`src/rtl/sram_arb_pkg.sv`:
```
// sram_arb_pkg: shared types and constants for the SRAM port-0 arbiter
package sram_arb_pkg;

    typedef enum logic {REQ_IF, REQ_LS} req_id_t;

    localparam int RSP_LATENCY   = 2;
    localparam int SRAM_WORD_LSB = 2;

    typedef struct packed {
        logic    valid;
        req_id_t id;
        logic    is_read;
    } stage_t;

endpackage

```
`src/rtl/sram_arb_grant.sv`:
```
// sram_arb_grant: picks IF or LS as the owner of SRAM port 0 each cycle
// Build option SRAM_ARB_RR_EN: round-robin tie breaking replaces fixed LS priority
// and its IF starvation escape.
module sram_arb_grant
    import sram_arb_pkg::*;
#(
    parameter int STARVE_LIMIT = 4
) (
    input  logic    clk,
    input  logic    reset,
    input  logic    i_if_valid,
    input  logic    i_ls_valid,
    output logic    o_grant,
    output req_id_t o_winner
);

    assign o_grant = !reset && (i_if_valid || i_ls_valid);

`ifdef SRAM_ARB_RR_EN
    req_id_t r_ptr;

    // IF wins when alone, or on a tie when the pointer favours it
    always_comb o_winner = (i_if_valid && (!i_ls_valid || r_ptr == REQ_IF)) ? REQ_IF : REQ_LS;

    // after every tie the pointer moves to the requester that lost it
    always_ff @(posedge clk or posedge reset)
        if (reset) r_ptr <= REQ_IF;
        else if (i_if_valid && i_ls_valid) r_ptr <= (o_winner == REQ_IF) ? REQ_LS : REQ_IF;
`else
    localparam int CW = $clog2(STARVE_LIMIT + 1);

    logic [CW-1:0] r_starve_cnt;
    logic          w_if_pri;

    assign w_if_pri = (r_starve_cnt == CW'(STARVE_LIMIT));

    // LS wins ties unless IF has lost STARVE_LIMIT cycles in a row
    always_comb o_winner = (i_if_valid && (!i_ls_valid || w_if_pri)) ? REQ_IF : REQ_LS;

    // count IF losses, saturating; any IF grant clears the count
    always_ff @(posedge clk or posedge reset)
        if (reset) r_starve_cnt <= '0;
        else if (o_grant && o_winner == REQ_IF) r_starve_cnt <= '0;
        else if (i_if_valid && !w_if_pri) r_starve_cnt <= r_starve_cnt + CW'(1);
`endif

endmodule

```
`src/rtl/sram_port0_arbiter.sv`:
```
// sram_port0_arbiter: shares RW port 0 of the SRAM macro between instruction fetch and load/store
// Macro inputs are driven combinationally in the grant cycle; read data comes back two
// cycles later, tagged to the requester. Build option SRAM_ARB_RR_EN selects round-robin
// arbitration instead of fixed LS priority with IF starvation escape.
module sram_port0_arbiter
    import sram_arb_pkg::*;
#(
    parameter int ADDR_WIDTH   = 8,
    parameter int DATA_WIDTH   = 32,
    parameter int NUM_WMASKS   = 4,
    parameter int STARVE_LIMIT = 4
) (
    input  logic                  clk,
    input  logic                  reset,
    input  logic                  if_req_valid,
    input  logic [31:0]           if_req_addr,
    output logic                  if_req_ready,
    output logic                  if_rsp_valid,
    output logic [DATA_WIDTH-1:0] if_rsp_data,
    input  logic                  ls_req_valid,
    input  logic                  ls_req_we,
    input  logic [31:0]           ls_req_addr,
    input  logic [NUM_WMASKS-1:0] ls_req_wmask,
    input  logic [DATA_WIDTH-1:0] ls_req_wdata,
    output logic                  ls_req_ready,
    output logic                  ls_rsp_valid,
    output logic [DATA_WIDTH-1:0] ls_rsp_data,
    output logic                  csb0,
    output logic                  web0,
    output logic [NUM_WMASKS-1:0] wmask0,
    output logic [ADDR_WIDTH-1:0] addr0,
    output logic [DATA_WIDTH-1:0] din0,
    input  logic [DATA_WIDTH-1:0] dout0
);

    logic                     w_grant;
    req_id_t                  w_winner;
    logic                     w_store;
    logic [ADDR_WIDTH-1:0]    w_addr;
    stage_t                   w_stage;
    stage_t                   w_rsp;
    logic                     w_unused;
    stage_t [RSP_LATENCY-1:0] r_pipe;
    logic [ADDR_WIDTH-1:0]    r_addr;
    logic [DATA_WIDTH-1:0]    r_din;
    logic [NUM_WMASKS-1:0]    r_wmask;
    logic [DATA_WIDTH-1:0]    r_rsp_data;

    assign w_unused = &{1'b0, if_req_addr[31:ADDR_WIDTH+2], if_req_addr[SRAM_WORD_LSB-1:0],
                        ls_req_addr[31:ADDR_WIDTH+2], ls_req_addr[SRAM_WORD_LSB-1:0]};

    sram_arb_grant #(.STARVE_LIMIT(STARVE_LIMIT)) u_grant (
        .clk        (clk),
        .reset      (reset),
        .i_if_valid (if_req_valid),
        .i_ls_valid (ls_req_valid),
        .o_grant    (w_grant),
        .o_winner   (w_winner)
    );

    // handshake, macro drive (idle cycles hold addr/din/wmask) and pipeline entry
    always_comb begin
        if_req_ready = w_grant && w_winner == REQ_IF;
        ls_req_ready = w_grant && w_winner == REQ_LS;
        w_store      = ls_req_ready && ls_req_we;
        w_addr       = (w_winner == REQ_LS) ? ls_req_addr[ADDR_WIDTH+1:SRAM_WORD_LSB]
                                            : if_req_addr[ADDR_WIDTH+1:SRAM_WORD_LSB];
        csb0         = !w_grant;
        web0         = !w_store;
        addr0        = w_grant ? w_addr : r_addr;
        wmask0       = w_grant ? (w_store ? ls_req_wmask : '0) : r_wmask;
        din0         = w_store ? ls_req_wdata : r_din;
        w_stage      = '{valid: w_grant, id: w_winner, is_read: !w_store};
        w_rsp        = r_pipe[RSP_LATENCY-1];
        if_rsp_valid = w_rsp.valid && w_rsp.is_read && w_rsp.id == REQ_IF;
        ls_rsp_valid = w_rsp.valid && w_rsp.is_read && w_rsp.id == REQ_LS;
        if_rsp_data  = r_rsp_data;
        ls_rsp_data  = r_rsp_data;
    end

    // remember last macro drive, shift the response pipe, capture read data a cycle after grant
    always_ff @(posedge clk or posedge reset)
        if (reset) begin
            r_addr     <= '0;
            r_din      <= '0;
            r_wmask    <= '0;
            r_pipe     <= '0;
            r_rsp_data <= '0;
        end else begin
            r_addr  <= addr0;
            r_din   <= din0;
            r_wmask <= wmask0;
            r_pipe  <= {r_pipe[RSP_LATENCY-2:0], w_stage};
            if (r_pipe[0].valid && r_pipe[0].is_read) r_rsp_data <= dout0;
        end

endmodule
```
`config.mk`:
```
export PLATFORM = ihp-sg13g2
export DESIGN_NAME = sram_port0_arbiter
export DESIGN_NICKNAME = d
export VERILOG_FILES = /design/src/rtl/sram_arb_pkg.sv /design/src/rtl/sram_arb_grant.sv /design/src/rtl/sram_port0_arbiter.sv
export SDC_FILE = /design/constraint.sdc
export NUM_CORES = 1
export LEC_CHECK = 0
export BUFFER_PORTS_ARGS = -buffer_cell sg13g2_buf_2
export CORE_MARGIN = 22
export CORE_UTILIZATION = 45
export CTS_BUF_LIST = sg13g2_buf_8
export DETAILED_ROUTE_END_ITERATION = 10
export GPL_ROUTABILITY_DRIVEN = 1
export GPL_TIMING_DRIVEN = 0
export PLACE_DENSITY = 0.8
export SYNTH_ARGS = -nofsm -noshare
export SYNTH_HDL_FRONTEND = slang
export SYNTH_SLANG_ARGS = --single-unit
```
`constraint.sdc`:
```
create_clock -name clk -period 2.5 [get_ports clk]
set_input_delay 0.25 -clock clk [delete_from_list [all_inputs] [get_ports clk]]
set_output_delay 0.25 -clock clk [all_outputs]
set_load 0.03 [all_outputs]
```
# Word-level counts from Yosys, hierarchy flattened

Cells that the tools add are included.

Add/subtract/negate cells: 1
Eq/ne operators: 1
Mux-type cells: 8
Bitwise logic cells: 1
Reductions and logical operators: 18

Operators with widths:

| cell                  | count |
|---|---|
| $mux W32              | 1 |
| $mux W8               | 2 |
| $logic_and A1 B1 Y1   | 10 |
| $mux W4               | 2 |
| $mux W3               | 2 |
| $logic_not A1 Y1      | 5 |
| $add A3 B1 Y3 const B | 1 |
| $eq A3 B3 Y1 const B  | 1 |
| $logic_or A1 B1 Y1    | 2 |
| $reduce_bool A2 Y1    | 1 |
| $mux W1               | 1 |
| $not A1 Y1            | 1 |

Register bits: 85
Input port bits: 137
Logic and storage cells: 40

# Depth between registers and ports, before layout

Gate-level depths: netlist of run 1.

Depth in word-level cells: 8
Gate-level depth with buffers: 8
Gate-level depth less buffers: 4

# Modules after synthesis

A second synthesis of run 1 with hierarchy kept.

Cell total of the unflattened synthesis: 251
Area total of the unflattened synthesis: 6392.1 sq um

Modules (own cells, without submodules):

| module             | instances | cells an instance | area each (sq um) |
|---|---|---|---|
| sram_port0_arbiter | 1         | 226               | 6049.2 |
| sram_arb_grant     | 1         | 25                | 342.9 |

# Least setup slack after synthesis of run 1

No wires, ideal clock.

Path type: input -> register
From: in reset
To: reg u_grant.r_starve_cnt[0]
Library setup time: 122 ps
Data arrival time: 1825 ps
Setup slack: 553 ps
Stages on the path: 4
Path buffers: 0
Path through: inv_1 > a22oi_1 > nand3_1 > o21ai_1

Longest elaborated chain between the ends: 4

Ends and longest elaborated chain:

| element                                              | line                     | text |
|---|---|---|
| start, declared                                      | sram_port0_arbiter.sv:14 | `input logic reset,` |
| $logic_not A1 Y1 (no source line) *                  | --                       |  |
| $logic_and A1 B1 Y1 *                                | sram_arb_grant.sv:17     | `assign o_grant = !reset && (i_if_valid \|\| i_ls_valid);` |
| $logic_and A1 B1 Y1 *                                | sram_arb_grant.sv:43     | `else if (o_grant && o_winner == REQ_IF) r_starve_cnt <= '0;` |
| $mux W3 / $reduce_bool A2 Y1 (equally long branches) | --                       |  |
| end signal, assigned                                 | sram_arb_grant.sv:44     | `else if (i_if_valid && !w_if_pri) r_starve_cnt <= r_starve_cnt + CW'(1);` |
| end, declared                                        | sram_arb_grant.sv:32     | `logic [CW-1:0] r_starve_cnt;` |

Mark *: on every way between the ends. The rest lies on a longest branch, timed or not.
A chain may end at the register's enable or synchronous reset.

# Worst setup path in the final report of run 1

From: in if_req_valid
To: out din0[14]

Longest elaborated chain between the ends: 5

Ends and longest elaborated chain:

| element                                                          | line                                       | text |
|---|---|---|
| start, declared                                                  | sram_port0_arbiter.sv:15                   | `input logic if_req_valid,` |
| $logic_and A1 B1 Y1 / $logic_or A1 B1 Y1 (equally long branches) | sram_arb_grant.sv:38, sram_arb_grant.sv:17 |  |
| $mux W1 / $logic_and A1 B1 Y1 (equally long branches)            | sram_arb_grant.sv:38, sram_arb_grant.sv:17 |  |
| $logic_and A1 B1 Y1 *                                            | sram_port0_arbiter.sv:64                   | `ls_req_ready = w_grant && w_winner == REQ_LS;` |
| $logic_and A1 B1 Y1 *                                            | sram_port0_arbiter.sv:65                   | `w_store = ls_req_ready && ls_req_we;` |
| $mux W32 *                                                       | sram_port0_arbiter.sv:72                   | `din0 = w_store ? ls_req_wdata : r_din;` |
| end, declared                                                    | sram_port0_arbiter.sv:32                   | `output logic [DATA_WIDTH-1:0] din0,` |

Marked as above.

==> results.toml, run 1 <==
[outcome]
result_of_the_run = "complete, but fails checks"
violations = "max-fanout violations"

[clock_tree]
cts_sinks = 85
clk-insertion-delay-late_ps = 220
cts_repair_resize_count = 0
cts-buffers-inserted = 17
cts.clk_slew.worst_paths_ps = 30
hold_fix_buffers_at_cts = 0
cts-htree-levels = 4
tritoncts = "done"
cts_root_cell = "sg13g2_buf_8"
cts.path.max_buffers = 2
post-cts-setup-buffer-count = 0

[die]
tapcell.inserted = 0
rows = 31
io-pin-count = 251
initial_core_util_pct = 46.3
design.core.area_mm2 = 0.0140
die-area_mm2 = 0.0269
die_height_um = 164
die_x_um = 164

[timing]
finalCriticalPeriod_ps = 2250
timing.max_slew.rel_slack_pct = 90.4
setup_viol_count_final = 0
rsz0062_at_grt = "false"
achievable-frequency_ghz = 0.444
count_of_final_max_slew_check_failures = 0
number_of_max_fanout_violations_in_the_final_report = 1
clock-skew-final_ps = 1.94
worst_hold_slack_ps = 166
worst_slack_ps = 249
worstMarginPinSlew_ps = 241
period_utilization_pct = 90.1
report.final.hold_viol_count = 0

[power]
pwr-share-seq_pct = 55.7
report.power.total_w = 0.00393
power.share.clock_pct = 21.8
power_density_mw_per_mm2 = 439
switching_share_pct = 23.9
intPower_w = 0.00299
p_sw_w = 0.000942
combinational_share_of_power_pct = 22.5
total_leakage_power_nw = 396
vdd_ir_drop_max_mv = 6.96

[synthesis]
synth.ff_latch_count = 85
post_synth_and_or_nand_nor_area_fraction_pct = 2.58
synth_cells = 264
synth_area_leaders = "sg13g2_dfrbpq_1, sg13g2_mux2_1, sg13g2_buf_1, sg13g2_o21ai_1, sg13g2_a21o_1"
synth-xor-area-share_pct = 0
share_of_the_synthesized_area_in_compound_gates_ao_oa_aoi_oai_pct = 6.19
synth.area.mux_share_pct = 18.4
synth.lib_cells_used.distinct = 20
synth_fp_nets = 401
synth_top_area_share_pct = 64.3
synth_comb_area_leader = "multiplexers"
mapped_area_mm2 = 0.00648
syn_area_per_cell_um2 = 24.5
yosysWarningCount = 1
synth_seq_area_share_pct = 64.3
cell_accounting_for_the_most_synthesized_area = "sg13g2_dfrbpq_1"

[grt]
grt_start_max_net_pins = 17
antenna_found_initial = 0
via_count_of_the_first_global_routing_pass = 2966
global_route_wire_length_before_repair_um = 22600
global_route.usage.total_pct = 7.85
global_route.overflow_total = 0

[final_layout]
layout.filler_cells = 658
multiInputGateArea_mm2 = 0.00176
num-nets-final = 646
sequential_cell_area_mm2 = 0.00416
final_design_area_no_fill_mm2 = 0.00895
finish.utilization_pct = 63.9
synthesis_to_finish_area_growth_pct = 38.1
drive_above_1_share_pct = 45.8
antennaDiodeCount = 0

[hold_path]
timing.hold.worst.class = "primary input to flip-flop"
min_from = "if_req_valid"
worst_hold_path.endpoint = "u_grant.r_starve_cnt[1]$_DFFE_PP0P_"
worst_hold_path.num_cells = 2

[worst_setup_path]
critPathLaunchType = "primary input"
worstReg2RegEnd = "r_din[13]$_DFF_PP0_"
cp_data_arrival_time_ps = 2000
crit-reg2reg-launch = "u_grant.r_starve_cnt[2]$_DFFE_PP0P_"
kind_of_capture_point_of_the_worst_setup_path = "output pin"
setup.worst_path.class = "primary input to output pin"
required_time_at_the_worst_slack_endpoint_ps = 2250
regToRegSetupSlack_ps = 760
worst_reg_to_reg_cells = 10
critical_path.max_fanout = 8

[route]
drt-total-wl_um = 16000
detail_route.drc_violations = 0
detail_route.wirelength.metal2_um = 7650
remaining_antenna_violation_count_after_routing = 0
initialDrtViolationCount = 141
via_count_of_the_routed_design = 2706
detailroute.wirelength.metal4_um = 65
drt_pre_antenna_iters = 4
detail_route.wl_per_cell_um = 30.9
via_per_inst = 5.22
metal3_length_um = 8280

[place]
dpl.hpwl_um = 13400
gpl.final_weighted_congestion = 0.625
postPlaceCellArea_mm2 = 0.00849
pre_cts_ws_ps = 67.8
portBuffers = 201

[run]
drv.max_cap_violation_count = 0
## logic make-up (layout without fill, tap and decap cells)
family	after synthesis	in the layout
AOI/OAI and AO/OA	38	38
buffers and inverters	58	312
DFF	85	85
muxes	65	65
and+or+nand+nor	18	18
## how the worst max path moves through the flow
stage | start | endpoint | slack, ps | cells after the start
floorplan | reset | u_grant.r_starve_cnt[0]$_DFFE_PP0P_ | 550 | 4
global placement | reset | if_rsp_data[25]$_DFFE_PP0P_ | -30 | 2
finish | if_req_valid | din0[14] | 250 | 13
detailed placement | if_req_valid | din0[16] | 70 | 13
CTS | if_req_valid | din0[13] | 70 | 13
global route | if_req_valid | din0[6] | 140 | 13
## sequential cells by signal (all words and copies together), names as in the netlist
signal,cells
r_din,32
r_wmask,4
r_pipe,6
r_addr,8
if_rsp_data,32
u_grant.r_starve_cnt,3
## area by class of cell
type	count	share of cell area (%)
inverters	16	0.973
plain buffers	42	5.23
repair buffers	226	22.4
flip-flops and latches	85	46.5
clock buffers	17	4.48
multi-input cells	121	19.7
clock inverters	11	0.669
## cell usage in the layout (no fill, tap or decap)
master,netlist,final
sg13g2_inv_1,16,27
sg13g2_and3_1,1,1
sg13g2_o21ai_1,21,21
sg13g2_buf_2,0,202
sg13g2_nor2b_2,1,1
sg13g2_nor2b_1,5,5
sg13g2_buf_8,3,20
sg13g2_nand2b_1,1,1
sg13g2_nand3_1,2,2
sg13g2_mux2_2,8,8
sg13g2_a22oi_1,2,2
sg13g2_buf_1,36,60
sg13g2_nor2_1,2,2
sg13g2_a21o_1,13,13
sg13g2_mux2_1,57,57
sg13g2_a21oi_1,1,1
sg13g2_nand2_1,3,3
sg13g2_buf_16,3,3
sg13g2_nor2_2,3,3
sg13g2_a221oi_1,1,1
sg13g2_dfrbpq_1,85,85
## critical path: stages
cell	delay (ps)
sg13g2_buf_8	60
sg13g2_buf_1	130
sg13g2_nor2b_2	130
sg13g2_a21o_1	140
sg13g2_buf_8	80
sg13g2_buf_1	150
sg13g2_nor2_2	90
sg13g2_buf_8	90
sg13g2_buf_2	210
sg13g2_buf_16	130
sg13g2_buf_1	200
sg13g2_mux2_1	220
sg13g2_buf_2	120
## per-layer routing
metal	GRT usage [%]	vias up	part of all wire [%]
Metal3	14.3	25	52
Metal4	0	0	0.41
Metal2	17.4	1239	48
Metal1	-	1442	-
Metal5	0	-	0
## cell usage after synthesis
master,n
sg13g2_a21o_1,13
sg13g2_a21oi_1,1
sg13g2_a221oi_1,1
sg13g2_a22oi_1,2
sg13g2_and3_1,1
sg13g2_buf_1,36
sg13g2_buf_16,3
sg13g2_buf_8,3
sg13g2_dfrbpq_1,85
sg13g2_inv_1,16
sg13g2_mux2_1,57
sg13g2_mux2_2,8
sg13g2_nand2_1,3
sg13g2_nand2b_1,1
sg13g2_nand3_1,2
sg13g2_nor2_1,2
sg13g2_nor2_2,3
sg13g2_nor2b_1,5
sg13g2_nor2b_2,1
sg13g2_o21ai_1,21
## stage by stage
| stage | cells | setup TNS [ps] |
|---|---|---|
| 5_1_grt | 518 | 0 |
| 3_3_place_gp | 465 | -934 |
| 3_5_place_dp | 490 | 0 |
| 2_1_floorplan | 264 | 0 |
| 6_report | 518 | 0 |
| 4_1_cts | 518 | 0 |
## power groups by stage
| stage | combinational [W] | sequential [W] | clock [W] |
|---|---|---|---|
| final | 0.000886 | 0.00219 | 0.000856 |
| after global placement | 0.000864 | 0.00221 | 0 |
| after CTS | 0.000894 | 0.00219 | 0.000876 |
| after floorplan | 0.000480 | 0.00226 | 0 |
| after global routing | 0.000936 | 0.00221 | 0.000933 |
| after detailed placement | 0.000893 | 0.00221 | 0 |
No activity file was read; power rests on OpenSTA's default activity.
==> run 2, diff against run 1 <==
Settings changed: ABC_AREA set to 1, PLACE_DENSITY 0.8 to 0.79.
==> run 2 against run 1 <==
  * Critical path type is now flip-flop to output pin
  * Critical endpoint is now din0[30]
  * The flow still finishes with violations (max-fanout violations)
  * Non-clock buffer count rose by 30
  * Utilization fell by 0.82 points
  * Total power rose by 2.5%
  * Sequential share of layout area fell by 1.8 points
  * Cell count rose by 19%
  * Synthesized area rose by 3.8%
  * Sequential power barely moved
  * Maximum frequency rose by 17%
==> results.toml, run 2 <==
[outcome]
result_of_the_run = "complete, but fails checks"
violations = "max-fanout violations"

[synthesis]
synth_top_area_share_pct = 61.9
synth.lib_cells_used.distinct = 20
dominantRegCellSynth = "sg13g2_dfrbpq_1"
synth.ff_latch_count = 85
cell_accounting_for_the_most_synthesized_area = "sg13g2_dfrbpq_1"
syn_area_per_cell_um2 = 19.4
synth_area_leaders = "sg13g2_dfrbpq_1, sg13g2_nand2_1, sg13g2_mux2_1, sg13g2_nand4_1, sg13g2_buf_1"
synth_seq_area_share_pct = 61.9
yosysWarningCount = 1
synth_fp_nets = 483
mapped_area_mm2 = 0.00673
synth_cells = 346
yosys-top-cells-count = "sg13g2_dfrbpq_1, sg13g2_nand2_1, sg13g2_buf_1, sg13g2_nand4_1, sg13g2_mux2_1"

[worst_setup_path]
crit_start = "u_grant.r_starve_cnt[0]$_DFFE_PP0P_"
critPathLaunchType = "flip-flop"
kind_of_capture_point_of_the_worst_setup_path = "output pin"
critical_path.max_fanout = 8
setup.worst_path.class = "flip-flop to output pin"
required_time_at_the_worst_slack_endpoint_ps = 2250
cp_data_arrival_time_ps = 1670
crit-reg2reg-launch = "u_grant.r_starve_cnt[0]$_DFFE_PP0P_"

[timing]
period_utilization_pct = 76.7
number_of_max_fanout_violations_in_the_final_report = 1
report.final.hold_viol_count = 0
setup_viol_count_final = 0
worstMarginPinSlew_ps = 229
achievable-frequency_ghz = 0.522
count_of_final_max_slew_check_failures = 0
finalCriticalPeriod_ps = 1920
clock-skew-final_ps = 2.92
rsz0062_at_grt = "false"
timing.max_slew.rel_slack_pct = 90.9
worst_hold_slack_ps = 193

[route]
via_count_of_the_routed_design = 3290
detail_route.wl_per_cell_um = 29.1
via_per_inst = 5.35
detailroute.wirelength.metal4_um = 173
metal3_length_um = 8710
remaining_antenna_violation_count_after_routing = 0
drt_pre_antenna_iters = 4
detail_route.drc_violations = 0
detail_route.wirelength.metal2_um = 9040
initialDrtViolationCount = 131
maxUsedRoutingLayer = "Metal4"
drt-total-wl_um = 17900

[place]
dpl.hpwl_um = 15100
gpl.final_weighted_congestion = 0.631
portBuffers = 201

[grt]
via_count_of_the_first_global_routing_pass = 3632
antenna_found_initial = 0
grt_start_max_net_pins = 17
global_route.usage.total_pct = 8.69
global_route.overflow_total = 0
global_route_wire_length_before_repair_um = 27000

[run]
drv.max_cap_violation_count = 0

[hold_path]
timing.hold.worst.class = "flip-flop to flip-flop"
min_from = "r_pipe[1]$_DFF_PP0_"

[die]
design.core.area_mm2 = 0.0147
die_height_um = 166
die_x_um = 166
die-area_mm2 = 0.0276
initial_core_util_pct = 45.6
rows = 32
io-pin-count = 251
tapcell.inserted = 0

[final_layout]
synthesis_to_finish_area_growth_pct = 38.3
sequential_cell_area_mm2 = 0.00416
layout_commonest_cell = "sg13g2_buf_2"
drive_above_1_share_pct = 38.4
mostFrequentLayoutCells = "sg13g2_buf_2, sg13g2_nand2_1, sg13g2_buf_1, sg13g2_dfrbpq_1, sg13g2_nand4_1"
layout.filler_cells = 749
num-nets-final = 743
finish.utilization_pct = 63.1
multiInputGateArea_mm2 = 0.00201
antennaDiodeCount = 0

[clock_tree]
hold_fix_buffers_at_cts = 0
cts-buffers-inserted = 17
cts_repair_resize_count = 0
cts.clk_slew.worst_paths_ps = 30
clk-insertion-delay-late_ps = 220
tritoncts = "done"
cts_sinks = 85
cts_root_cell = "sg13g2_buf_8"
cts.path.max_buffers = 2
post-cts-setup-buffer-count = 0
cts-htree-levels = 4

[power]
total_leakage_power_nw = 406
vdd_ir_drop_max_mv = 5.08
report.power.total_w = 0.00403
power_density_mw_per_mm2 = 433
## run 2: cell count changes in the layout (fill, tap and decap cells not counted), sizes merged, moves of 5 or more
| cell | delta |
|---|---|
| a21o | -13 |
| buf | +30 |
| inv | -9 |
| mux2 | -33 |
| nand2 | +85 |
| nand3 | +16 |
| nand4 | +45 |
| nor2b | -5 |
| o21ai | -18 |
## run 2: metrics by stage
step	instances	setup TNS (ps)	setup slack, ps	instance area (µm²)
after global routing	615	0	400	9300
final	615	0	583	9300
after global placement	547	-19010	-492	8550
after detailed placement	587	0	721	8840
after CTS	615	0	536	9300
after floorplan	346	0	67.9	6730
## run 2: kinds of logic (layout without fill, tap and decap cells)
kind of cell	Yosys count	count (layout)	share of synthesized area (%)
and+or+nand+nor	159	159	20.4
muxes	32	32	8.63
buffers and inverters	64	333	8.23
AOI/OAI and AO/OA	6	6	0.890
DFF	85	85	61.9
## run 2: report_power, final
group	switching (W)	internal, W	total (W)
sequential	0.0000766	0.00214	0.00222
combinational	0.000594	0.000356	0.000949
clock	0.000353	0.000508	0.000861
total	0.00102	0.00301	0.00403
## run 2: worst max-delay path, stage by stage, from the launching register on
cell	delay [ps]
sg13g2_dfrbpq_1	230
sg13g2_nor2_2	70
sg13g2_nand2_2	40
sg13g2_nand2_2	50
sg13g2_nand2_2	40
sg13g2_buf_8	70
sg13g2_buf_1	170
sg13g2_nand3_1	150
sg13g2_buf_8	120
sg13g2_buf_8	80
sg13g2_buf_1	140
sg13g2_nand2_1	60
sg13g2_nand2_1	90
sg13g2_buf_2	140
## run 2: worst paths after layout
check	to	slack, ps	cells after the start
min reg2reg	r_pipe[4]$_DFF_PP0_	190	0
max	din0[30]	580	13
min	r_pipe[4]$_DFF_PP0_	190	0
min in group asynchronous	r_din[30]$_DFF_PP0_	570	5
max reg2reg	r_din[30]$_DFF_PP0_	1060	12
max in group asynchronous	if_rsp_data[30]$_DFFE_PP0P_	1360	7
## run 2: layout make-up
type | instances | area share, %
multi-input combinational | 197 | 21.6
timing repair buffer | 241 | 22.7
clock buffer | 17 | 4.31
buffer | 57 | 5.52
clock inverter | 11 | 0.644
inverter | 7 | 0.429
sequential | 85 | 44.8
## run 2: routing by layer
| metal | GRT usage [%] | vias up |
|---|---|---|
| Metal2 | 20.2 | 1506 |
| Metal4 | 0 | 0 |
| Metal5 | 0 | - |
| Metal1 | - | 1743 |
| Metal3 | 15.1 | 41 |
==> run 3, diff against run 2 <==
Settings changed: ABC_AREA 1 to 0, PLACE_DENSITY 0.79 to 0.8.
Clock period 2.5 ns to 1.85 ns, I/O delays scaled along.
==> run 3 against run 2 <==
  * The flow still finishes with violations (max-fanout violations)
  * First-iteration DRC count decreased by 19%
  * Sequential share of layout area increased by 1.3 points
  * Clock power is 36% higher
  * Cell area down 2.8%
  * Count of clock-buffer cells in the layout unchanged
  * Total power grew 33%
  * Largest cell class unchanged
  * Combinational power is 29% higher
==> results.toml, run 3 (synthesis gave the netlist of run 1 again) <==
[outcome]
result_of_the_run = "complete, but fails checks"
violations = "max-fanout violations"

[die]
initial_core_util_pct = 46.3
tapcell.inserted = 0
io-pin-count = 251
die_height_um = 164
rows = 31
die-area_mm2 = 0.0269
design.core.area_mm2 = 0.0140
die_x_um = 164

[clock_tree]
cts.path.max_buffers = 2
cts-htree-levels = 4
clk-insertion-delay-late_ps = 230
cts_sinks = 85
cts-buffers-inserted = 17
hold_fix_buffers_at_cts = 0
tritoncts = "done"
cts.clk_slew.worst_paths_ps = 30
cts_root_cell = "sg13g2_buf_8"
post-cts-setup-buffer-count = 0

[power]
switching_share_pct = 23.9
vdd_ir_drop_max_mv = 6.64
power.share.clock_pct = 21.8
power_density_mw_per_mm2 = 591
p_sw_w = 0.00128
combinational_share_of_power_pct = 22.8
pwr-share-seq_pct = 55.4
total_leakage_power_nw = 387
intPower_w = 0.00407
report.power.total_w = 0.00534

[grt]
grt_start_max_net_pins = 17
global_route.usage.total_pct = 7.71
antenna_found_initial = 0
via_count_of_the_first_global_routing_pass = 2975
global_route_wire_length_before_repair_um = 22200
global_route.overflow_total = 0

[route]
via_per_inst = 5.17
drt_pre_antenna_iters = 4
drt-total-wl_um = 15800
detail_route.drc_violations = 0
remaining_antenna_violation_count_after_routing = 0
via_count_of_the_routed_design = 2678
initialDrtViolationCount = 106
detail_route.wl_per_cell_um = 30.4

[worst_setup_path]
critPathLaunchType = "flip-flop"
setup.worst_path.class = "flip-flop to output pin"
crit_path_cell_trace = "nor2b_2 > a21o_1 > buf_8 > buf_4 > nor2_2 > buf_8 > buf_8 > buf_16 > buf_4 > mux2_1 > buf_4"
critical_path.max_fanout = 8
worst_path_largest_cell_delay_ps = 210
cp_data_arrival_time_ps = 1560
timing.critical_path.slowest_stage_cell = "sg13g2_dfrbpq_2"
kind_of_capture_point_of_the_worst_setup_path = "output pin"
required_time_at_the_worst_slack_endpoint_ps = 1660

[place]
pre_cts_ws_ps = -462
gpl.final_weighted_congestion = 0.618
portBuffers = 201
dpl.hpwl_um = 13200
place.detailed.instances = 490

[timing]
worst_slack_ps = 104
setup_viol_count_final = 0
timing.max_slew.rel_slack_pct = 90.6
worst_hold_slack_ps = 97.6
worstMarginPinSlew_ps = 235
clock-skew-final_ps = 5.46
achievable-frequency_ghz = 0.573
finalCriticalPeriod_ps = 1750
count_of_final_max_slew_check_failures = 0
period_utilization_pct = 94.4
report.final.hold_viol_count = 0
rsz0062_at_grt = "false"
number_of_max_fanout_violations_in_the_final_report = 1

[final_layout]
mostFrequentLayoutCells = "sg13g2_buf_2, sg13g2_dfrbpq_1, sg13g2_mux2_1"
num-nets-final = 646
synthesis_to_finish_area_growth_pct = 39.6
antennaDiodeCount = 0
layout.filler_cells = 677
drive_above_1_share_pct = 47.5
final_cell_count_no_fill = 518
layout_commonest_cell = "sg13g2_buf_2"
sequential_cell_area_mm2 = 0.00417
finish.utilization_pct = 64.6
multiInputGateArea_mm2 = 0.00177

[hold_path]
timing.hold.worst.class = "primary input to flip-flop"

[run]
drv.max_cap_violation_count = 0
## run 3: path summary, 6_finish.rpt
| kind | from | end | slack (ps) | cells after the start |
|---|---|---|---|---|
| max | u_grant.r_starve_cnt[2]$_DFFE_PP0P_ | din0[14] | 100 | 11 |
| min in group asynchronous | reset | if_rsp_data[9]$_DFFE_PP0P_ | 330 | 3 |
| max in group asynchronous | reset | if_rsp_data[2]$_DFFE_PP0P_ | 970 | 5 |
| min reg2reg | r_pipe[1]$_DFF_PP0_ | r_pipe[4]$_DFF_PP0_ | 200 | 0 |
| min | if_req_valid | u_grant.r_starve_cnt[1]$_DFFE_PP0P_ | 100 | 2 |
| max reg2reg | u_grant.r_starve_cnt[2]$_DFFE_PP0P_ | r_din[14]$_DFF_PP0_ | 500 | 10 |
## run 3: metal layers
layer | share of wire, % | vias up | wire [µm] | GRT usage, %
Metal1 | - | 1438 | - | -
Metal2 | 48 | 1222 | 7610 | 17.2
Metal3 | 51 | 18 | 8070 | 14.0
Metal4 | 0.47 | 0 | 74 | 0
Metal5 | 0 | - | 0 | 0
## run 3: area by class of cell
cell class	instances	area share [%]
Inverter	16	0.983
Buffer	42	5.17
Clock buffer	17	4.43
Clock inverter	11	0.662
Multi-Input combinational cell	121	19.5
Sequential cell	85	46.1
Timing Repair Buffer	226	23.2
## run 3: through the flow
stage / area (µm²) / TNS, ps
after global placement: 8310 / 0
final: 9050 / 0
after detailed placement: 8490 / -17880
after CTS: 8990 / 0
after global routing: 9050 / 0
after floorplan: 6480 / 0
## run 3: worst max-delay path: cells and delay by family (launching register included)
kind                   cells  cell delay [ps]
buffers and inverters      7              670
flip-flops                 1              210
AND/OR/NAND/NOR            2              170
AO/OA/AOI/OAI              1              130
multiplexers               1              170
## run 3: what timing repair did
action / in CTS / in global routing
gates resized for setup: 11 / 12
cloned: 0 / 0
setup endpoints to repair: 56 / 23
endpoints found under the hold margin: 0 / 0
## run 3: power groups by stage
stage / Clock, W / Sequential [W] / Combinational [W]
2_1_floorplan: 0 / 0.00304 / 0.000649
3_3_place_gp: 0 / 0.00297 / 0.00117
3_5_place_dp: 0 / 0.00298 / 0.00120
4_1_cts: 0.00120 / 0.00296 / 0.00121
5_1_grt: 0.00126 / 0.00298 / 0.00129
6_report: 0.00117 / 0.00296 / 0.00122
